Note: the PDK is modified. The flow below ran on ASAP7 with modified .lib files, in which the cells' delays, pin capacitances and power were randomly rescaled. The results are therefore not those of the original ASAP7. The other PDK files (.lef, .gds, wire RC) are unchanged.

**config.mk**
```make
export PLATFORM = asap7
export DESIGN_NAME = therm_n1_memory_arbiter
export DESIGN_NICKNAME = d
export VERILOG_FILES = /design/src/rtl/therm_n1_memory_arbiter.sv
export SDC_FILE = /design/constraint.sdc
export NUM_CORES = 1
export LEC_CHECK = 0
export ABC_AREA = 1
export BC_NLDM_LIB_FILES = /design/modified/asap7sc7p5t_AO_RVT_FF_nldm_211120.lib /design/modified/asap7sc7p5t_INVBUF_RVT_FF_nldm_220122.lib /design/modified/asap7sc7p5t_OA_RVT_FF_nldm_211120.lib /design/modified/asap7sc7p5t_SIMPLE_RVT_FF_nldm_211120.lib /design/modified/asap7sc7p5t_SEQ_RVT_FF_nldm_220123.lib
export BUFFER_PORTS_ARGS = -buffer_cell BUFx2_ASAP7_75t_R
export CAP_MARGIN = 40
export CORE_MARGIN = 1.2
export CORE_UTILIZATION = 35
export CORNER = BC
export CTS_BUF_LIST = BUFx8_ASAP7_75t_R
export DETAILED_ROUTE_END_ITERATION = 6
export GPL_TIMING_DRIVEN = 0
export PLACE_DENSITY = 0.69
export SYNTH_ARGS = -nofsm -noshare
export SYNTH_HDL_FRONTEND = slang
export SYNTH_SLANG_ARGS = --single-unit
```
**constraint.sdc**
```tcl
# times in ps, capacitances in fF
create_clock -name i_clock -period 340 [get_ports i_clock]
set_input_delay 68 -clock i_clock [delete_from_list [all_inputs] [get_ports i_clock]]
set_output_delay 68 -clock i_clock [all_outputs]
set_load 10 [all_outputs]
```
**src/rtl/therm_n1_memory_arbiter.sv**
```systemverilog
// Arbitrates the single memory port between fetch (read-only) and LSU (read/write).
// Optional THERM_N1_ARB_ROUND_ROBIN_EN: alternate winners on contention instead of LSU priority.
module therm_n1_memory_arbiter #(
  parameter int unsigned ADDR_WIDTH  = 64,
  parameter int unsigned DATA_WIDTH  = 64,
  parameter int unsigned MEM_LATENCY = 1
) (
  input  logic                  i_clock,
  input  logic                  i_reset_neg,
  input  logic                  i_fetch_req,
  input  logic [ADDR_WIDTH-1:0] i_fetch_address,
  output logic                  o_fetch_grant,
  output logic                  o_fetch_rvalid,
  output logic [DATA_WIDTH-1:0] o_fetch_rdata,
  input  logic                  i_lsu_req,
  input  logic                  i_lsu_write,
  input  logic [ADDR_WIDTH-1:0] i_lsu_address,
  input  logic [DATA_WIDTH-1:0] i_lsu_wdata,
  output logic                  o_lsu_grant,
  output logic                  o_lsu_rvalid,
  output logic [DATA_WIDTH-1:0] o_lsu_rdata,
  output logic                  o_mem_chip_enable,
  output logic                  o_mem_write_enable,
  output logic [ADDR_WIDTH-1:0] o_mem_address,
  output logic [DATA_WIDTH-1:0] o_mem_data_store,
  input  logic [DATA_WIDTH-1:0] i_mem_data_load,
  output logic                  o_busy
);

  localparam int unsigned CNT_W = 4;

  typedef enum logic [1:0] {S_IDLE, S_ACCESS, S_WAIT, S_RESP} state_t;

  state_t                r_state, w_state_nxt;
  logic [CNT_W-1:0]      r_cnt, w_cnt_nxt;
  logic                  r_owner_lsu, w_owner_lsu;
  logic                  r_write, w_write;
  logic                  w_arb_ok, w_pick_lsu, w_pick_fetch;
  logic                  w_fetch_grant, w_lsu_grant, w_fetch_rvalid, w_lsu_rvalid;
  logic                  w_ce, w_we, w_busy;
  logic [ADDR_WIDTH-1:0] w_addr;
  logic [DATA_WIDTH-1:0] w_store, w_fetch_rdata, w_lsu_rdata;
`ifdef THERM_N1_ARB_ROUND_ROBIN_EN
  logic                  r_last_lsu, w_last_lsu;
`endif

  // Winner selection among live requests.
  always_comb begin
`ifdef THERM_N1_ARB_ROUND_ROBIN_EN
    w_pick_lsu = i_lsu_req && (!i_fetch_req || !r_last_lsu);
`else
    w_pick_lsu = i_lsu_req;
`endif
    w_pick_fetch = i_fetch_req && !w_pick_lsu;
  end

  // Next state and next registered outputs; grant is issued one cycle before ACCESS.
  always_comb begin
    w_state_nxt    = r_state;
    w_cnt_nxt      = r_cnt;
    w_owner_lsu    = r_owner_lsu;
    w_write        = r_write;
    w_arb_ok       = 1'b0;
    w_fetch_grant  = 1'b0;
    w_lsu_grant    = 1'b0;
    w_fetch_rvalid = 1'b0;
    w_lsu_rvalid   = 1'b0;
    w_ce           = 1'b0;
    w_we           = 1'b0;
    w_addr         = o_mem_address;
    w_store        = o_mem_data_store;
    w_fetch_rdata  = o_fetch_rdata;
    w_lsu_rdata    = o_lsu_rdata;
`ifdef THERM_N1_ARB_ROUND_ROBIN_EN
    w_last_lsu     = r_last_lsu;
`endif
    case (r_state)
      S_IDLE: begin
        if (o_fetch_grant || o_lsu_grant) begin
          w_state_nxt = S_ACCESS;
          w_owner_lsu = o_lsu_grant;
          w_write     = o_lsu_grant && i_lsu_write;
          w_addr      = o_lsu_grant ? i_lsu_address : i_fetch_address;
          w_store     = o_lsu_grant ? i_lsu_wdata : '0;
          w_ce        = 1'b1;
          w_we        = o_lsu_grant && i_lsu_write;
        end else begin
          w_arb_ok = 1'b1;
        end
      end
      S_ACCESS: begin
        if (r_write) begin
          w_state_nxt = S_RESP;
        end else begin
          w_state_nxt = S_WAIT;
          w_cnt_nxt   = CNT_W'(MEM_LATENCY);
        end
      end
      S_WAIT: begin
        w_cnt_nxt = r_cnt - CNT_W'(1);
        if (r_cnt == CNT_W'(1)) begin
          w_state_nxt = S_RESP;
          if (r_owner_lsu) w_lsu_rdata = i_mem_data_load;
          else             w_fetch_rdata = i_mem_data_load;
        end
      end
      default: begin
        w_state_nxt = S_IDLE;
        w_arb_ok    = 1'b1;
      end
    endcase

    if (w_arb_ok) begin
      w_lsu_grant   = w_pick_lsu;
      w_fetch_grant = w_pick_fetch;
`ifdef THERM_N1_ARB_ROUND_ROBIN_EN
      if (w_pick_lsu || w_pick_fetch) w_last_lsu = w_pick_lsu;
`endif
    end

    w_fetch_rvalid = (w_state_nxt == S_RESP) && (r_state != S_RESP) && !w_owner_lsu;
    w_lsu_rvalid   = (w_state_nxt == S_RESP) && (r_state != S_RESP) && w_owner_lsu;
    w_busy         = (w_state_nxt != S_IDLE);
  end

  // State and output registers.
  always_ff @(posedge i_clock or negedge i_reset_neg) begin
    if (!i_reset_neg) begin
      r_state            <= S_IDLE;
      r_cnt              <= '0;
      r_owner_lsu        <= 1'b0;
      r_write            <= 1'b0;
      o_fetch_grant      <= 1'b0;
      o_lsu_grant        <= 1'b0;
      o_fetch_rvalid     <= 1'b0;
      o_lsu_rvalid       <= 1'b0;
      o_fetch_rdata      <= '0;
      o_lsu_rdata        <= '0;
      o_mem_chip_enable  <= 1'b0;
      o_mem_write_enable <= 1'b0;
      o_mem_address      <= '0;
      o_mem_data_store   <= '0;
      o_busy             <= 1'b0;
`ifdef THERM_N1_ARB_ROUND_ROBIN_EN
      r_last_lsu         <= 1'b1;
`endif
    end else begin
      r_state            <= w_state_nxt;
      r_cnt              <= w_cnt_nxt;
      r_owner_lsu        <= w_owner_lsu;
      r_write            <= w_write;
      o_fetch_grant      <= w_fetch_grant;
      o_lsu_grant        <= w_lsu_grant;
      o_fetch_rvalid     <= w_fetch_rvalid;
      o_lsu_rvalid       <= w_lsu_rvalid;
      o_fetch_rdata      <= w_fetch_rdata;
      o_lsu_rdata        <= w_lsu_rdata;
      o_mem_chip_enable  <= w_ce;
      o_mem_write_enable <= w_we;
      o_mem_address      <= w_addr;
      o_mem_data_store   <= w_store;
      o_busy             <= w_busy;
`ifdef THERM_N1_ARB_ROUND_ROBIN_EN
      r_last_lsu         <= w_last_lsu;
`endif
    end
  end

endmodule

```
**asap7_excerpts/config.mk**
```make
# From asap7/config.mk (excerpt)
# A value set with ?= is a default, which the design's own settings replace.
export DONT_USE_CELLS          = *x1p*_ASAP7* *xp*_ASAP7*
export DONT_USE_CELLS          += SDF* ICG*
export MIN_ROUTING_LAYER       ?= M2
export MIN_CLK_ROUTING_LAYER   ?= M4
export MAX_ROUTING_LAYER       ?= M7
```
**asap7_excerpts/tech.lef**
```lef
# From asap7/lef/asap7_tech_1x_201209.lef (excerpt)
LAYER M1
  TYPE ROUTING ;
  DIRECTION VERTICAL ;
  PITCH 0.036 ;
  WIDTH 0.018 ;
END M1
LAYER M2
  TYPE ROUTING ;
  DIRECTION HORIZONTAL ;
  WIDTH 0.018 ;
  PITCH 0.045 0.036 ;
END M2
LAYER M3
  TYPE ROUTING ;
  DIRECTION VERTICAL ;
  PITCH 0.036 ;
  WIDTH 0.018 ;
END M3
LAYER M4
  TYPE ROUTING ;
  DIRECTION HORIZONTAL ;
  PITCH 0.048 ;
  WIDTH 0.024 ;
END M4
LAYER M5
  TYPE ROUTING ;
  DIRECTION VERTICAL ;
  PITCH 0.048 ;
  WIDTH 0.024 ;
END M5
LAYER M6
  TYPE ROUTING ;
  DIRECTION HORIZONTAL ;
  PITCH 0.064 ;
  WIDTH 0.032 ;
END M6
LAYER M7
  TYPE ROUTING ;
  DIRECTION VERTICAL ;
  PITCH 0.064 ;
  WIDTH 0.032 ;
  TYPE ROUTING ;
  DIRECTION VERTICAL ;
END M7
# From asap7/lef/asap7sc7p5t_28_R_1x_220121a.lef (excerpt)
SITE asap7sc7p5t
  CLASS CORE ;
  SIZE 0.054 BY 0.270 ;
END asap7sc7p5t
```
**asap7_excerpts/setRC.tcl**
```tcl
# From asap7/setRC.tcl (excerpt)
# Resistance in kohm and capacitance in fF, per um of wire. Final timing uses extracted values instead.
set_layer_rc -layer M2 -resistance 4.62311E-02 -capacitance 1.84542E-01
set_layer_rc -layer M3 -resistance 3.63251E-02 -capacitance 1.53955E-01
set_layer_rc -layer M4 -resistance 2.03083E-02 -capacitance 1.89434E-01
set_layer_rc -layer M5 -resistance 1.93005E-02 -capacitance 1.71593E-01
set_layer_rc -layer M6 -resistance 1.18619E-02 -capacitance 1.76146E-01
set_layer_rc -layer M7 -resistance 1.25311E-02 -capacitance 1.47030E-01
set_wire_rc -signal -resistance 3.23151E-02 -capacitance 1.73323E-01
set_wire_rc -clock -resistance 5.13971E-02 -capacitance 1.44549E-01
```
**asap7_excerpts/modified/cells.lib**
```liberty
/* Modified .lib (not the original ASAP7 values) */
/* Excerpt of the modified library that the flow read. Cells: for some kinds of gate, the type with
   the most total area after synthesis of the first run. Some cells of the worst setup path after
   layout of the first run are included. Some of that path's arcs have their delay table, with only
   the index points near the path's slews and loads. The other tables are samples, cut to their
   first index points. Units and nominal conditions, the same in each file, are given once. Other
   cells, attributes and tables are omitted. */
/* /design/modified/asap7sc7p5t_AO_RVT_FF_nldm_211120.lib (modified) */
library (asap7sc7p5t_AO_RVT_FF_nldm_211120) {
  delay_model : table_lookup;
  capacitive_load_unit (1,ff);
  leakage_power_unit : "1pW";
  time_unit : "1ps";
  voltage_unit : "1V";
  input_threshold_pct_fall : 50;
  input_threshold_pct_rise : 50;
  nom_voltage : 0.77;
  output_threshold_pct_fall : 50;
  output_threshold_pct_rise : 50;
  slew_lower_threshold_pct_fall : 10;
  slew_lower_threshold_pct_rise : 10;
  slew_upper_threshold_pct_fall : 90;
  slew_upper_threshold_pct_rise : 90;
  lu_table_template (delay_template_7x7_x1) {
    variable_1 : input_net_transition;
    variable_2 : total_output_net_capacitance;
  }
  power_lut_template (power_template_7x7_x1) {
    variable_1 : input_transition_time;
    variable_2 : total_output_net_capacitance;
  }
  cell (AO31x2_ASAP7_75t_R) {
    area : 0.23328;
    leakage_power () {
      value : 96.3784;
    }
    pin (Y) {
      direction : output;
      function : "(A1 * A2 * A3) + (B)";
      max_capacitance : 92.16;
      timing () {
        related_pin : "A1";
        timing_sense : positive_unate;
        timing_type : combinational;
        cell_rise (delay_template_7x7_x1) {
          index_1 ("5, 10, 20");
          index_2 ("1.44, 2.88");
          values ( \
            "10.7551, 12.5421", \
            "11.733, 13.5203", \
            "13.47, 15.2588" \
          );
        }
      }
      internal_power () {
        related_pin : "B";
        when : "(!A1 * !A2 * !A3)";
        rise_power (power_template_7x7_x1) {
          index_1 ("5, 10");
          index_2 ("1.44, 2.88");
          values ( \
            "0.11726, 0.124412", \
            "0.10939, 0.115388" \
          );
        }
      }
    }
    pin (A1) {
      direction : input;
      capacitance : 1.39737;
    }
    pin (A2) {
      direction : input;
      capacitance : 1.30817;
    }
    pin (A3) {
      direction : input;
      capacitance : 1.29679;
    }
    pin (B) {
      direction : input;
      capacitance : 1.12545;
    }
  }
}
/* /design/modified/asap7sc7p5t_INVBUF_RVT_FF_nldm_220122.lib (modified) */
library (asap7sc7p5t_INVBUF_RVT_FF_nldm_211120) {
  lu_table_template (delay_template_7x7_x1) {
    variable_1 : input_net_transition;
    variable_2 : total_output_net_capacitance;
  }
  cell (BUFx2_ASAP7_75t_R) {
    area : 0.0729;
    leakage_power () {
      value : 50.4476;
    }
    pin (Y) {
      direction : output;
      function : "A";
      max_capacitance : 92.16;
      timing () {
        related_pin : "A";
        timing_sense : positive_unate;
        timing_type : combinational;
        cell_rise (delay_template_7x7_x1) {
          index_1 ("20, 40");
          index_2 ("5.76, 11.52");
          values ( \
            "28.1921, 37.5011", \
            "32.7488, 42.1466" \
          );
        }
      }
    }
    pin (A) {
      direction : input;
      capacitance : 0.83094;
    }
  }
  cell (BUFx3_ASAP7_75t_R) {
    area : 0.08748;
    pin (Y) {
      direction : output;
      function : "A";
      max_capacitance : 92.16;
      timing () {
        related_pin : "A";
        timing_sense : positive_unate;
        timing_type : combinational;
        cell_rise (delay_template_7x7_x1) {
          index_1 ("20, 40, 80");
          index_2 ("5.76, 11.52, 23.04");
          values ( \
            "24.4733, 30.7902, 43.1351", \
            "28.8726, 35.3003, 47.5904", \
            "34.6427, 41.0948, 53.4588" \
          );
        }
      }
    }
    pin (A) {
      direction : input;
      capacitance : 0.998659;
    }
  }
  cell (INVx1_ASAP7_75t_R) {
    area : 0.04374;
    leakage_power () {
      value : 20.8744;
    }
    pin (Y) {
      direction : output;
      function : "!A";
      max_capacitance : 46.08;
    }
    pin (A) {
      direction : input;
      capacitance : 0.656367;
    }
  }
  cell (INVx2_ASAP7_75t_R) {
    area : 0.05832;
    pin (Y) {
      direction : output;
      function : "!A";
      max_capacitance : 92.16;
      timing () {
        related_pin : "A";
        timing_sense : negative_unate;
        timing_type : combinational;
        cell_rise (delay_template_7x7_x1) {
          index_1 ("20, 40, 80");
          index_2 ("1.44, 2.88, 5.76");
          values ( \
            "9.33261, 12.7271, 17.898", \
            "12.4051, 16.8947, 23.9109", \
            "16.659, 22.7855, 32.1294" \
          );
        }
      }
    }
    pin (A) {
      direction : input;
      capacitance : 1.26763;
    }
  }
}
/* /design/modified/asap7sc7p5t_OA_RVT_FF_nldm_211120.lib (modified) */
library (asap7sc7p5t_OA_RVT_FF_nldm_211120) {
  lu_table_template (delay_template_7x7_x1) {
    variable_1 : input_net_transition;
    variable_2 : total_output_net_capacitance;
  }
  power_lut_template (power_template_7x7_x1) {
    variable_1 : input_transition_time;
    variable_2 : total_output_net_capacitance;
  }
  cell (OAI21x1_ASAP7_75t_R) {
    area : 0.11664;
    leakage_power () {
      value : 47.6188;
    }
    pin (Y) {
      direction : output;
      function : "(!A1 * !A2) + (!B)";
      max_capacitance : 46.08;
      timing () {
        related_pin : "A1";
        timing_sense : negative_unate;
        timing_type : combinational;
        cell_rise (delay_template_7x7_x1) {
          index_1 ("5, 10, 20");
          index_2 ("0.72, 1.44");
          values ( \
            "6.63297, 8.29983", \
            "7.94268, 9.5834", \
            "10.1285, 12.1578" \
          );
        }
      }
      internal_power () {
        related_pin : "B";
        when : "(!A1 * A2)";
        rise_power (power_template_7x7_x1) {
          index_1 ("5, 10");
          index_2 ("0.72, 1.44, 2.88");
          values ( \
            "0.416948, 0.42501, 0.436223", \
            "0.407289, 0.412154, 0.422433" \
          );
        }
      }
    }
    pin (A1) {
      direction : input;
      capacitance : 1.4127;
    }
    pin (A2) {
      direction : input;
      capacitance : 1.22997;
    }
    pin (B) {
      direction : input;
      capacitance : 1.57193;
    }
  }
}
/* /design/modified/asap7sc7p5t_SIMPLE_RVT_FF_nldm_211120.lib (modified) */
library (asap7sc7p5t_SIMPLE_RVT_FF_nldm_250407) {
  lu_table_template (delay_template_7x7) {
    variable_1 : input_net_transition;
    variable_2 : total_output_net_capacitance;
  }
  cell (AND2x2_ASAP7_75t_R) {
    area : 0.08748;
    cell_leakage_power : 50.2642;
    leakage_power () {
      value : 50.2642;
    }
    pin (Y) {
      direction : output;
      function : "(A * B)";
      max_capacitance : 92.16;
      timing () {
        related_pin : "A";
        timing_sense : positive_unate;
        timing_type : combinational;
        cell_rise (delay_template_7x7) {
          index_1 ("5, 10");
          index_2 ("1.44, 2.88, 5.76");
          values ( \
            "14.3666, 16.8266, 21.0701", \
            "15.3255, 17.7832, 22.0211" \
          );
        }
      }
    }
    pin (A) {
      direction : input;
      capacitance : 0.548561;
    }
    pin (B) {
      direction : input;
      capacitance : 0.559701;
    }
  }
  cell (NAND3x2_ASAP7_75t_R) {
    area : 0.2916;
    cell_leakage_power : 124.445;
    leakage_power () {
      value : 124.445;
    }
    pin (Y) {
      direction : output;
      function : "(!A) + (!B) + (!C)";
      max_capacitance : 92.16;
      timing () {
        related_pin : "A";
        timing_sense : negative_unate;
        timing_type : combinational;
        cell_rise (delay_template_7x7) {
          index_1 ("5, 10, 20");
          index_2 ("1.44, 2.88, 5.76");
          values ( \
            "8.1312, 10.5344, 15.0596", \
            "9.88335, 12.2444, 16.7905", \
            "12.6407, 15.6063, 20.417" \
          );
        }
      }
    }
    pin (A) {
      direction : input;
      capacitance : 3.64279;
    }
    pin (B) {
      direction : input;
      capacitance : 3.55438;
    }
    pin (C) {
      direction : input;
      capacitance : 3.2978;
    }
  }
  cell (NOR2x1_ASAP7_75t_R) {
    area : 0.08748;
    cell_leakage_power : 32.111;
    leakage_power () {
      value : 32.111;
    }
    pin (Y) {
      direction : output;
      function : "(!A * !B)";
      max_capacitance : 46.08;
      timing () {
        related_pin : "A";
        timing_sense : negative_unate;
        timing_type : combinational;
        cell_rise (delay_template_7x7) {
          index_1 ("5, 10, 20");
          index_2 ("0.72, 1.44, 2.88");
          values ( \
            "7.55087, 9.65316, 13.765", \
            "8.90717, 11.0766, 15.2089", \
            "10.6545, 13.241, 17.8328" \
          );
        }
      }
    }
    pin (A) {
      direction : input;
      capacitance : 1.02407;
    }
    pin (B) {
      direction : input;
      capacitance : 1.03794;
    }
  }
  cell (OR2x2_ASAP7_75t_R) {
    area : 0.08748;
    cell_leakage_power : 41.6516;
    leakage_power () {
      value : 41.6516;
    }
    pin (Y) {
      direction : output;
      function : "(A) + (B)";
      max_capacitance : 92.16;
      timing () {
        related_pin : "A";
        timing_sense : positive_unate;
        timing_type : combinational;
        cell_rise (delay_template_7x7) {
          index_1 ("5, 10");
          index_2 ("1.44, 2.88, 5.76");
          values ( \
            "13.141, 15.3079, 19.1278", \
            "14.5768, 16.7381, 20.5651" \
          );
        }
      }
    }
    pin (A) {
      direction : input;
      capacitance : 0.671719;
    }
    pin (B) {
      direction : input;
      capacitance : 0.669289;
    }
  }
  cell (TIEHIx1_ASAP7_75t_R) {
    area : 0.04374;
    cell_leakage_power : 0.536205;
    leakage_power () {
      value : 0.536205;
    }
    pin (H) {
      direction : output;
      function : "1";
    }
  }
  cell (XNOR2x2_ASAP7_75t_R) {
    area : 0.16038;
    cell_leakage_power : 86.4444;
    leakage_power () {
      value : 86.4444;
    }
    pin (Y) {
      direction : output;
      function : "(A * B) + (!A * !B)";
      max_capacitance : 92.16;
      timing () {
        related_pin : "A";
        timing_sense : non_unate;
        timing_type : combinational;
        cell_rise (delay_template_7x7) {
          index_1 ("5, 10, 20");
          index_2 ("1.44, 2.88");
          values ( \
            "13.8927, 15.4118", \
            "14.6668, 16.1895", \
            "16.0216, 17.5425" \
          );
        }
      }
    }
    pin (A) {
      direction : input;
      capacitance : 1.48267;
    }
    pin (B) {
      direction : input;
      capacitance : 1.38965;
    }
  }
}
/* /design/modified/asap7sc7p5t_SEQ_RVT_FF_nldm_220123.lib (modified) */
library (asap7sc7p5t_SEQ_RVT_FF_nldm_220123) {
  lu_table_template (delay_template_7x7) {
    variable_1 : input_net_transition;
    variable_2 : total_output_net_capacitance;
  }
  power_lut_template (passive_power_template_7x1) {
    variable_1 : input_transition_time;
  }
  cell (DFFASRHQNx1_ASAP7_75t_R) {
    area : 0.37908;
    leakage_power () {
      value : 110.589;
    }
    pin (QN) {
      direction : output;
      function : "IQN";
      max_capacitance : 46.08;
      timing () {
        related_pin : "CLK";
        timing_sense : non_unate;
        timing_type : rising_edge;
        cell_fall (delay_template_7x7) {
          index_1 ("10, 20, 40");
          index_2 ("1.44, 2.88, 5.76");
          values ( \
            "38.1999, 43.948, 52.7117", \
            "40.7442, 46.5002, 55.2643", \
            "44.5178, 50.2654, 59.0366" \
          );
        }
      }
    }
    pin (CLK) {
      direction : input;
      capacitance : 0.538373;
      internal_power () {
        when : "(!D * !RESETN * !SETN * !QN)";
        rise_power (passive_power_template_7x1) {
          index_1 ("5, 10");
          values ( \
            "0.244185, 0.240652" \
          );
        }
      }
    }
    pin (D) {
      direction : input;
      capacitance : 0.667069;
    }
    pin (RESETN) {
      direction : input;
      capacitance : 0.859113;
    }
    pin (SETN) {
      direction : input;
      capacitance : 1.24597;
    }
    ff (IQN,IQNN) {
      clear : "!SETN";
      clocked_on : "CLK";
      next_state : "!D";
      preset : "!RESETN";
    }
  }
}
```
Results with the modified .lib:
# --- After elaboration in Yosys (flattened, before gate mapping) ---
# Index checks and enable logic that the tools add are counted.
op_classes:
  add_sub_neg: 1
  mux: 18
  reduce_logical: 16
  n_eq_ne: 6
  bitwise: 1
ops:
  columns: ["operator", "count"]
  rows:
  - ["2-to-1 mux 64 bit", 2]
  - ["2-to-1 mux 1 bit", 10]
  - ["one-hot mux 4 bit (2 select lines)", 1]
  - ["one-hot mux 2 bit (3 select lines)", 1]
  - ["AND reduction 3 bit", 2]
  - ["logical AND 1 bit", 5]
  - ["equality test 2 bit (second input constant)", 2]
  - ["equality test 4 x 1 -> 1 bit (second input constant)", 1]
  - ["2-to-1 mux 2 bit", 2]
  - ["2-to-1 mux 4 bit", 1]
  - ["!= test 2 bit (second input constant)", 2]
  - ["AND reduction 2 bit", 2]
  - ["nonzero test 2 bit", 2]
  - ["subtractor 4 x 1 -> 4 bit (second input constant)", 1]
  - ["equality test 2 x 1 -> 1 bit (second input constant)", 1]
  - ["zero test 1 bit", 2]
  - ["zero test 2 bit", 1]
  - ["one-hot mux 1 bit (2 select lines)", 1]
  - ["OR reduction 2 bit", 1]
  - ["logical OR 1 bit", 1]
  - ["NOT 1 bit", 1]
totals:
  out_inout_bits: 263
  regBits: 271
  elab_cells: 57

# --- Logic depth before layout (Yosys ltp) ---
# Gate-level depths: netlist of the first run.
logic_depth:
  word_depth: 6
  ltp_mapped: 6
  mapped_depth_nobuf: 6

# --- Worst setup path after synthesis of the first run ---
# No wires, ideal clock.
synth_timing:
  kind: "register -> output"
  startpoint: "reg o_lsu_grant"
  endpoint: "out o_lsu_grant"
  t_required_ps: 272.0
  path_buffers: 2
  setup_slack_ps: 127.1
  arrival_time_ps: 144.9
  path_stages_with_launch: 4
  cell_sequence: "DFFASRHQNx1 -> INVx1 -> BUFx2 -> BUFx2"
synth_rtl:
  columns: ["item", "line", "source"]
  rows:
  - ["start, declared", "19", "output logic o_lsu_grant,"]
  - ["start signal, assigned", "153", "o_lsu_grant <= w_lsu_grant;"]
# No word-level cell between the ends.

# --- Final worst setup path of the first run ---
layout_timing:
  startpoint: "reg o_lsu_grant"
  endpoint: "out o_lsu_grant"
# No word-level cell between the ends.

# --- Cells and area after synthesis of the first run, for the excerpt's cell types ---
synth_cell_usage:
  columns: ["lib_cell", "count", "area_um2"]
  rows:
  - ["DFFASRHQNx1", 271, 102.731]
  - ["AO31x2", 128, 29.860]
  - ["OAI21x1", 131, 15.280]
  - ["INVx1", 336, 14.697]
  - ["AND2x2", 130, 11.372]
  - ["BUFx2", 55, 4.010]
  - ["BUFx3", 25, 2.187]
  - ["NAND3x2", 2, 0.583]
  - ["NOR2x1", 5, 0.437]
  - ["XNOR2x2", 1, 0.160]
  - ["OR2x2", 1, 0.087]
  - ["INVx2", 1, 0.058]
  - ["TIEHIx1", 1, 0.044]
  - ["other types (12)", 231, 24.392]
  - ["total", 1318, 205.899]

# --- Cell delays on the worst setup path of the routed design of the first run ---
# Extracted parasitics: loads include the wires, and delays are computed at the effective capacitance, not at the whole load.
layout_launch:
  kind: "register -> output"
  launch_clk_at_ps: 83.2
layout_arcs:
  columns: ["lib_cell", "pins", "edges", "wire_delay_in_ps", "in_slew_ps", "load_fF", "cell_delay_ps"]
  rows:
  - ["DFFASRHQNx1", "CLK to QN", "rise to fall", 0.0, 18.2, 4.65, 51.2]
  - ["INVx2", "A to Y", "fall to rise", 0.5, 34.1, 4.52, 19.0]
  - ["BUFx3", "A to Y", "rise to rise", 0.3, 25.6, 10.82, 30.5]
  - ["BUFx2", "A to Y", "rise to rise", 1.4, 31.8, 8.70, 34.5]
  - ["BUFx3", "A to Y", "rise to rise", 2.2, 37.7, 10.35, 32.9]
layout_capture:
  arrival_time_ps: 256.8
  t_required_ps: 272.0
  setup_slack_ps: 15.2

Results with the modified .lib:
==> summary.md, run 1 <==
| Metric | Value |
|---|---|
| Clk sinks | `271` |
| Final core utilization | `49.06%` |
| Hold Path Cell Cnt | `3` |
| Vias in the first global route | `15.89k` |
| Final min period | `324.8 ps` |
| Antenna Violating Nets Remaining | `0` |
| Leakage | `72.83 nW` |
| Count of final max-slew check failures | `0` |
| Hold worst-path end | `o_fetch_rdata[21]` |
| Worst-margin pin slew | `252.1 ps` |
| Unique masters post-synth | `25` |
| Placed instance area | `262.4 um^2` |
| Antenna diodes | `0` |
| Crit path max fanout | `10` |
| Filler cells | `2660` |
| Final nets | `2632` |
| Routability cong. | `0.5895` |
| R2R Setup Slk | `126 ps` |
| Dpl hpwl | `4474 um` |
| Skew-Pair Late Insertion Delay | `83 ps` |
| Post-Route WL | `5852 um` |
| Mean post-synth cell area | `0.1562 um^2` |
| Most frequent cells in the layout | `BUFx2 (805), INVx1 (341), DFFASRHQNx1 (271), TIEHIx1 (271), AO21x1 (134)` |
| Core footprint | `581.3 um^2` |
| Register bit total from synthesis | `271` |
| Max Cap Viol | `0` |
| RSZ-0062 raised after global routing | `no` |
| # DRC | `0` |
| CTS tree | `built` |
| Via count | `16.32k` |
| First-pass GRT wire length | `8775 um` |
| Worst r2r src | `r_state[0]` |
| Worst Setup End Kind | `output pin` |
| GRT Total Usage | `9.586%` |
| R2R depth | `5` |
| Arrival time worst endpoint | `257 ps` |
| DR WL M3 | `2618 um` |
| Post-synthesis sequential area ratio | `49.89%` |
| Multi-input logic area | `79.68 um^2` |
| Remaining global-route overflow | `0` |
| Worst-path clk slew | `18 ps` |
| Worst slew margin | `21.22%` |
| M2 wire length | `2029 um` |
| Routed len/inst | `2.281 um` |
| Fmax | `3078 MHz` |
| Setup CP Type | `reg2out` |
| Post-Synthesis Cells | `1318` |
| Data required, critical path | `272 ps` |
| CTS max path bufs | `3` |
| Layout Skew | `6.446 ps` |
| Reg-to-Reg End | `o_lsu_rdata[7]` |
| Commonest non-fill, non-tap cell in the layout | `BUFx2` |
| # IOs | `524` |
| Die width | `26.65 um` |
| Largest net degree at the start of global routing | `98` |
| Nature of the critical path startpoint | `flop` |
| Inserted Clock Buffers | `25` |
| Worst hold slack | `4.306 ps` |
| P&R area growth vs syn | `38.52%` |
| Final instance area | `285.2 um^2` |
| Initial core utilization | `35.42%` |
| Port buffer count | `523` |
| Synthesized area | `205.9 um^2` |
| Setup violators final | `0` |
| Root Buffer | `BUFx8` |
| FP Rows | `89` |
| Fin crit share | `95.54%` |
| Share of post-route cells with drive strength above 1 | `48.53%` |
| Power Dens Cells | `28050 nW/um^2` |
| Yosys Warn Count | `1` |
| Hold Violations, Final | `0` |
| Die H | `26.65 um` |
| Starting DRT DRC Count | `245` |
| Storage element area | `102.7 um^2` |
| Status | `finished, final reports clean` |
| Worst Hold Launch | `i_mem_data_load[21]` |
| Die area | `710.4 um^2` |
| WL M4 | `962 um` |
| Worst hold path class | `in2reg` |
| Pre-antenna DRT Iters | `4` |
| Htree depth | `1` |
| Max VDD drop | `8274 uV` |
| Vias/cell | `6.359` |
## critical path, cell delays in order, from the launching register on
cell and delay [ps]:
DFFASRHQNx1 51, INVx2 19, BUFx3 30, BUFx2 35, BUFx3 33
## through the flow
step	setup TNS [ps]	setup WS, ps	power (W)	std cells
2_1_floorplan	0	127.1	0.006236	1588
3_3_place_gp	-44141	-192.7	0.007232	2289
3_5_place_dp	0	81.97	0.007261	2292
4_1_cts	0	3.766	0.008018	2543
5_1_grt	0	3.173	0.008267	2566
6_report	0	15.16	0.008000	2566
## repair_timing
item / in CTS / in global routing
setup buffers: 0 / 0
resized for setup: 2 / 1
endpoints found under the hold margin: 194 / 24
hold buffers: 207 / 23
endpoints found under the setup margin: 1 / 1
## how the worst max path moves through the flow
stage                           start           endpoint  slack (ps)  cells after the start
after detailed placement  o_lsu_grant        o_lsu_grant          82                      4
after global routing      o_lsu_grant        o_lsu_grant           3                      4
after CTS                 o_lsu_grant        o_lsu_grant           4                      4
after floorplan           o_lsu_grant        o_lsu_grant         127                      3
after global placement    i_reset_neg  o_fetch_rdata[45]        -193                      1
final                     o_lsu_grant        o_lsu_grant          15                      4
## cell usage after synthesis
master       count  area, um^2
AND4x1           1      0.1021
INVx2            1     0.05832
NAND3x2          2      0.5832
NAND2x1          3      0.2624
AO31x2         128       29.86
INVx3            1     0.07290
BUFx4f           2      0.2333
OAI21x1        131       15.28
BUFx6f          15       2.187
XNOR2x2          1      0.1604
AND3x1           6      0.5249
NOR2x1           5      0.4374
AO22x1          64       8.398
AND2x2         130       11.37
INVx1          336       14.70
XOR2x2           1      0.1604
BUFx3           25       2.187
DFFASRHQNx1    271       102.7
BUFx2           55       4.010
NAND2x2          1      0.1458
NOR3x2           1      0.2916
TIEHIx1          1     0.04374
OR2x2            1     0.08748
OAI22x1          2      0.2916
AO21x1         134       11.72
## kinds of logic after synthesis
family | after synthesis | share of synthesized area [%]
compound gates | 459 | 31.84
xor+xnor | 2 | 0.1558
buf+inv | 435 | 11.39
flops | 271 | 49.89
other cells | 1 | 0.02124
simple gates | 150 | 6.706
## final cells by class
cell class	instances	area share, %
flip-flops and latches	271	36.02
multi-input cells	611	27.94
repair buffers	756	19.75
inverters	338	5.204
tie cells	271	4.156
plain buffers	97	3.026
well taps	178	1.820
clock buffers	27	1.656
clock inverters	17	0.4345
## flip-flops by register name (all words and copies together) (netlist names), 2 cells and up
register / flops
r_cnt: 4
o_fetch_rdata: 64
o_mem_address: 64
o_lsu_rdata: 64
r_state: 2
o_mem_data_store: 64
## report_power, final
| part | total [W] | internal [W] | leakage, nW | switching (W) |
|---|---|---|---|---|
| Sequential | 0.00183 | 0.00147 | 18.0 | 0.000354 |
| Clock | 0.000711 | 0.000248 | 2.77 | 0.000463 |
| Combinational | 0.00546 | 0.00137 | 52.1 | 0.00409 |
| Total | 0.00800 | 0.00309 | 72.8 | 0.00491 |
## layer usage
| metal | GRT usage [%] | part of all wire [%] | up-vias |
|---|---|---|---|
| M1 | - | - | 6030 |
| M2 | 21.15 | 35 | 8736 |
| M3 | 18.43 | 45 | 1289 |
| M4 | 5.364 | 16 | 259 |
| M5 | 2.307 | 4.1 | 2 |
| M6 | 0 | 0 | 0 |
| M7 | 0 | 0 | - |
Note: power is estimated with default switching activity, not from simulation.
==> inputs of run 2 (changes only) <==
Settings changed: CORE_MARGIN 1.2 to 1.
Results with the modified .lib:
==> run 2 against run 1 <==
  * Register-to-register slack barely moved
  * Non-clock buffer count fell by 47
  * Clock power rose by 3%
  * Worst hold slack got worse by 0.35 ps
  * Sequential share of layout area rose by 0.39 points
  * Largest cell class unchanged
==> summary.md, run 2 (synthesis gave the netlist of run 1 again) <==
| Metric | Value |
|---|---|
| Status | `finished, final reports clean` |
| Skew-Pair Late Insertion Delay | `84 ps (about the same)` |
| Worst Hold Launch | `i_lsu_address[61]` |
| Power Dens Cells | `28320 nW/um^2 (+0.96%)` |
| Fmax | `3075 MHz (-0.12%)` |
| Routed len/inst | `2.233 um (-2.1%)` |
| Fin crit share | `95.66% (+0.11 points)` |
| Worst r2r src | `r_state[1]` |
| Worst-margin pin slew | `274.6 ps (+22.51 ps)` |
| Vias in the first global route | `15.47k (-2.6%)` |
| Clk sinks | `271 (unchanged)` |
| Antenna diodes | `0 (unchanged)` |
| Setup_tns | `0 ps (unchanged)` |
| Buffers and inverters on the worst path | `4 (unchanged)` |
| Worst-path clk slew | `18 ps (about the same)` |
| # DRC | `0 (unchanged)` |
| Slowest CP cell | `DFFASRHQNx1` |
| Die width | `26.25 um (-1.5%)` |
| Starting DRT DRC Count | `353 (+44%)` |
| Final core utilization | `48.53% (-0.53 points)` |
| GRT Total Usage | `9.565% (-0.021 points)` |
| Largest net degree at the start of global routing | `86 (-12%)` |
| Max incr delay on CP | `51 ps (about the same)` |
| Worst slew margin | `14.19% (-7.0 points)` |
| CP Launch Point | `o_lsu_grant` |
| Max VDD drop | `6799 uV (-18%)` |
| Setup crit end | `o_lsu_grant` |
| Most frequent cells in the layout | `BUFx2 (758), INVx1 (341), DFFASRHQNx1 (271), TIEHIx1 (271), AO21x1 (134)` |
| FP Rows | `89 (unchanged)` |
| Worst Setup Slack, final | `14.77 ps (-0.3844 ps)` |
| Post-Route WL | `5633 um (-3.7%)` |
| Count of final max-slew check failures | `0 (unchanged)` |
| Setup violators final | `0 (unchanged)` |
| Inserted Clock Buffers | `26 (+4.0%)` |
| Pre-antenna DRT Iters | `4 (unchanged)` |
| Port buffer count | `523 (unchanged)` |
| Filler cells | `2749 (+3.3%)` |
| Kind of cell adding the most delay to the critical path | `buffers and inverters` |
| P&R area growth vs syn | `37.02%` |
| Final nets | `2586 (-1.7%)` |
| Htree depth | `1 (unchanged)` |
| CP Depth | `4 (unchanged)` |
| # IOs | `524 (unchanged)` |
| Crit path max fanout | `10 (unchanged)` |
| Worst Setup End Kind | `output pin` |
| Arrival time worst endpoint | `257 ps (about the same)` |
| CTS max path bufs | `3 (unchanged)` |
| Die area | `689.3 um^2 (-3.0%)` |
| Most common cell on crit path | `BUFx3` |
| Max Cap Viol | `0 (unchanged)` |
| Hold Violations, Final | `0 (unchanged)` |
| Core footprint | `581.3 um^2 (unchanged)` |
| Root Buffer | `BUFx8` |
| Commonest non-fill, non-tap cell in the layout | `BUFx2` |
| Reg-to-Reg End | `o_mem_address[61]` |
| Worst hold path class | `in2reg` |
| R2R depth | `6 (+1)` |
| Setup CP Type | `reg2out` |
| CTS tree | `built` |
| First-pass GRT wire length | `8546 um (-2.6%)` |
| Die H | `26.25 um (-1.5%)` |
| Data required, critical path | `272 ps (about the same)` |
| R2R Setup Slk | `126 ps (about the same)` |
| Share of post-route cells with drive strength above 1 | `47.59% (-0.94 points)` |
| Vias/cell | `6.373 (+0.23%)` |
| Place WS | `80.71 ps (-1.259 ps)` |
| Dpl hpwl | `4365 um (-2.5%)` |
| Crit-path cells | `INVx2 > BUFx3 > BUFx2 > BUFx3` |
| Via count | `16.08k (-1.5%)` |
| RSZ-0062 raised after global routing | `no` |
| Nature of the critical path startpoint | `flop` |
| Remaining global-route overflow | `0 (unchanged)` |
| Initial core utilization | `35.42% (unchanged)` |
| Layout Skew | `6.331 ps (-0.1148 ps)` |
| Antenna Violating Nets Remaining | `0 (unchanged)` |
| Final Total Pwr | `0.007989 W (-0.13%)` |
| Leakage | `71.79 nW (-1.4%)` |
| Postcts setup bufs | `0 (unchanged)` |
| Routability cong. | `0.6024 (+2.2%)` |
| Final min period | `325.2 ps (+0.3844 ps)` |
-- run 2: changes by cell type in the layout (fill, tap and decap cells not counted), sizes merged --
cell / previous run / this run
INV: 354 / 357
BUF: 880 / 834
-- run 2: worst min path at each step --
| stage | endpoint | slack (ps) | cells after the start |
|---|---|---|---|
| after floorplan | r_cnt[3] | 38 | 1 |
| after CTS | o_mem_address[50] | 0.02 | 3 |
| after global routing | o_mem_address[61] | 0.02 | 3 |
| after global placement | r_cnt[3] | 39 | 1 |
| final | o_mem_address[61] | 4 | 3 |
| after detailed placement | r_cnt[3] | 40 | 1 |
-- run 2: area by class of cell --
cell class / count / area (um^2) / area share, %
inverter: 338 / 14.84 / 5.261
sequential: 271 / 102.7 / 36.41
clock buffer: 28 / 4.899 / 1.736
timing repair buffer: 709 / 52.90 / 18.75
tap: 178 / 5.190 / 1.840
tie: 271 / 11.85 / 4.202
multi-input combinational: 611 / 79.68 / 28.24
clock inverter: 20 / 1.400 / 0.4961
buffer: 97 / 8.631 / 3.059
-- run 2: where the power goes --
group	internal [W]	switching (W)	total (W)
Clock	0.000259	0.000471	0.000730
Sequential	0.00147	0.000354	0.00183
Combinational	0.00136	0.00407	0.00543
Total	0.00310	0.00489	0.00799
-- run 2: routing by layer --
metal	part of all wire [%]	wire length [um]	track usage, %	vias to the layer above
M7	0.053	3	0	-
M6	0	0	0	4
M5	4.3	240	2.568	4
M4	15	861	4.981	259
M3	45	2531	18.06	1261
M2	35	1997	21.60	8611
M1	-	-	-	5940
-- run 2: tightest hold or removal path, stage by stage --
cell and delay (ps):
BUFx2 12, AO21x1 10, AO21x1 9
-- run 2: what timing repair did --
action	4_1_cts	5_1_grt
resized for setup	2	1
hold buffers	157	26
endpoints found under the setup margin	1	1
endpoints found under the hold margin	223	27
-- run 2: stage by stage --
stage               hold WS (ps)  instance area, um^2  cells
CTS                      0.02318                280.2   2497
global route             0.02030                282.1   2523
detailed placement         39.95                262.4   2292
global placement           39.46                261.0   2289
floorplan                  38.14                217.7   1588
finish                     3.954                282.1   2523
==> inputs of run 3 (changes only) <==
Settings changed: CORE_UTILIZATION 35 to 45, PLACE_DENSITY 0.69 to 0.82.
Clock period 340 ps to 310 ps, I/O delays scaled along.
Results with the modified .lib:
==> run 3 against run 2 <==
  * First-iteration DRC count down 1.1%
  * Design area up 1.2%
  * Clock skew up 0.055 ps
  * Register-to-register slack worse by 40 ps
  * Clock power up 2%
  * Power up 10%
  * Die area down 21%
  * Critical path depth down 1
  * Via count up 4.9%
  * Core utilization up 15 points
  * Final cell count up 1.8%
  * Worst hold slack better by 0.40 ps
  * Critical endpoint unchanged
==> summary.md, run 3 (synthesis gave the netlist of run 1 again) <==
| Metric | Value |
|---|---|
| Status | `finished, final reports clean` |
| Vias/cell | `6.567 (+3.0%)` |
| RSZ-0062 raised after global routing | `no` |
| Routed len/inst | `2.335 um (+4.6%)` |
| Nature of the critical path startpoint | `flop` |
| Skew-Pair Late Insertion Delay | `84 ps (about the same)` |
| Worst-path clk slew | `17 ps (about the same)` |
| CP Launch Point | `o_lsu_grant` |
| Setup CP Type | `reg2out` |
| Port buffer count | `523 (unchanged)` |
| Core footprint | `449.2 um^2 (-23%)` |
| Die width | `23.39 um (-11%)` |
| Inserted Clock Buffers | `25 (-3.8%)` |
| Remaining global-route overflow | `0 (unchanged)` |
| Dpl hpwl | `4349 um (-0.36%)` |
| Multi-input logic area | `79.68 um^2 (unchanged)` |
| Leakage | `73.01 nW (+1.7%)` |
| Max Cap Viol | `0 (unchanged)` |
| Crit path max fanout | `19 (+9)` |
| Final min period | `297.0 ps` |
| Postcts setup bufs | `0 (unchanged)` |
| Initial core utilization | `45.84% (+10 points)` |
| Worst Setup End Kind | `output pin` |
| Setup_tns | `0 ps (unchanged)` |
| Worst slew margin | `19.84% (+5.7 points)` |
| Arrival time worst endpoint | `235 ps (-22 ps)` |
| Commonest non-fill, non-tap cell in the layout | `BUFx2` |
| Setup violators final | `0 (unchanged)` |
| Max VDD drop | `16180 uV (+140%)` |
| Via count | `16.87k (+4.9%)` |
| Pre-antenna DRT Iters | `4 (unchanged)` |
| Largest net degree at the start of global routing | `97 (+13%)` |
| Antenna diodes | `0 (unchanged)` |
| Hold worst-path end | `o_mem_data_store[21]` |
| Share of post-route cells with drive strength above 1 | `48.98% (+1.4 points)` |
| Fmax | `3367 MHz` |
| Worst hold path class | `in2reg` |
| Final Total Pwr | `0.008787 W (+10%)` |
| Layout Skew | `6.386 ps (+0.05508 ps)` |
| Starting DRT DRC Count | `349 (-1.1%)` |
| Worst r2r src | `r_state[1]` |
| Filler cells | `1873 (-32%)` |
| Fin crit share | `95.80%` |
| Worst Hold Launch | `i_lsu_wdata[21]` |
| Hold Path Cell Cnt | `3 (unchanged)` |
| Worst-margin pin slew | `256.5 ps (-18.09 ps)` |
| R2R Setup Slk | `87 ps (-40 ps)` |
| Die H | `23.39 um (-11%)` |
| CTS tree | `built` |
| First-pass GRT wire length | `9219 um (+7.9%)` |
| Reg-to-Reg End | `o_mem_address[61]` |
| Die area | `547.1 um^2 (-21%)` |
| Root Buffer | `BUFx8` |
| CTS max path bufs | `3 (unchanged)` |
| Most frequent cells in the layout | `BUFx2 (832), INVx1 (343), DFFASRHQNx1 (271), TIEHIx1 (271), AO21x1 (134)` |
| Storage element area | `102.7 um^2 (unchanged)` |
| # IOs | `524 (unchanged)` |
| Worst hold slack | `4.352 ps (+0.3975 ps)` |
| Vias in the first global route | `16.47k (+6.5%)` |
| Antenna Violating Nets Remaining | `0 (unchanged)` |
| Power Dens Cells | `30780 nW/um^2 (+8.7%)` |
| Post-Route WL | `5999 um (+6.5%)` |
| Final nets | `2658 (+2.8%)` |
| R2R depth | `6 (unchanged)` |
| Routability cong. | `0.6324 (+5.0%)` |
| Final core utilization | `63.56% (+15 points)` |
| Count of final max-slew check failures | `0 (unchanged)` |
| Htree depth | `1 (unchanged)` |
| FP Rows | `78 (-12%)` |
| Final instance area | `285.5 um^2 (+1.2%)` |
| Placed instance area | `261.4 um^2 (-0.41%)` |
| # DRC | `0 (unchanged)` |
| Clk sinks | `271 (unchanged)` |
| Hold Violations, Final | `0 (unchanged)` |
| P&R area growth vs syn | `38.66%` |
| GRT Total Usage | `12.99% (+3.4 points)` |
| Data required, critical path | `248 ps (-24 ps)` |
-- run 3: changes by cell type in the layout (fill, tap and decap cells not counted), sizes merged --
cell,previous run,this run
BUF,834,904
INV,357,356
CKINVDC,1,0
-- run 3: critical path, stage by stage (launching register included) --
cell and delay [ps]:
DFFASRHQNx1 49, INVx1 28, BUFx4f 36, BUFx3 34
-- run 3: worst max path at each step --
stage	slack [ps]	cells past startpoint	endpoint
after detailed placement	61	4	o_lsu_grant
after floorplan	103	3	o_lsu_grant
after global routing	3	3	o_lsu_grant
final	13	3	o_lsu_grant
after CTS	6	3	o_lsu_grant
after global placement	-202	1	o_mem_data_store[35]
-- run 3: what timing repair did --
action / 4_1_cts / 5_1_grt
hold buffers: 257 / 1
endpoints found under the setup margin: 1 / 1
resized for setup: 2 / 1
endpoints found under the hold margin: 262 / 1
-- run 3: layout make-up --
class,count,share of cell area [%]
multi-input cells,611,27.91
tie cells,271,4.152
well taps,156,1.593
repair buffers,783,20.29
clock buffers,25,1.532
plain buffers,96,3.008
inverters,338,5.194
clock inverters,18,0.3422
flip-flops and latches,271,35.98
-- run 3: power breakdown --
group / switching [W] / internal (W) / leakage (nW)
Sequential: 0.000399 / 0.00162 / 18.0
Combinational: 0.00452 / 0.00151 / 52.5
Clock: 0.000493 / 0.000252 / 2.53
-- run 3: layer usage --
layer,wire [um],up-vias,GRT usage [%]
M1,-,6080,-
M2,1880,8930,27.71
M3,2867,1592,26.25
M4,985,266,6.380
M5,266,2,3.548
M6,0,0,0
M7,0,-,0
-- run 3: through the flow --
step           setup slack, ps  instances
3_5_place_dp             60.52       2269
2_1_floorplan            103.1       1588
4_1_cts                  5.761       2568
3_3_place_gp            -202.4       2267
6_report                 13.03       2569
5_1_grt                  2.773       2569
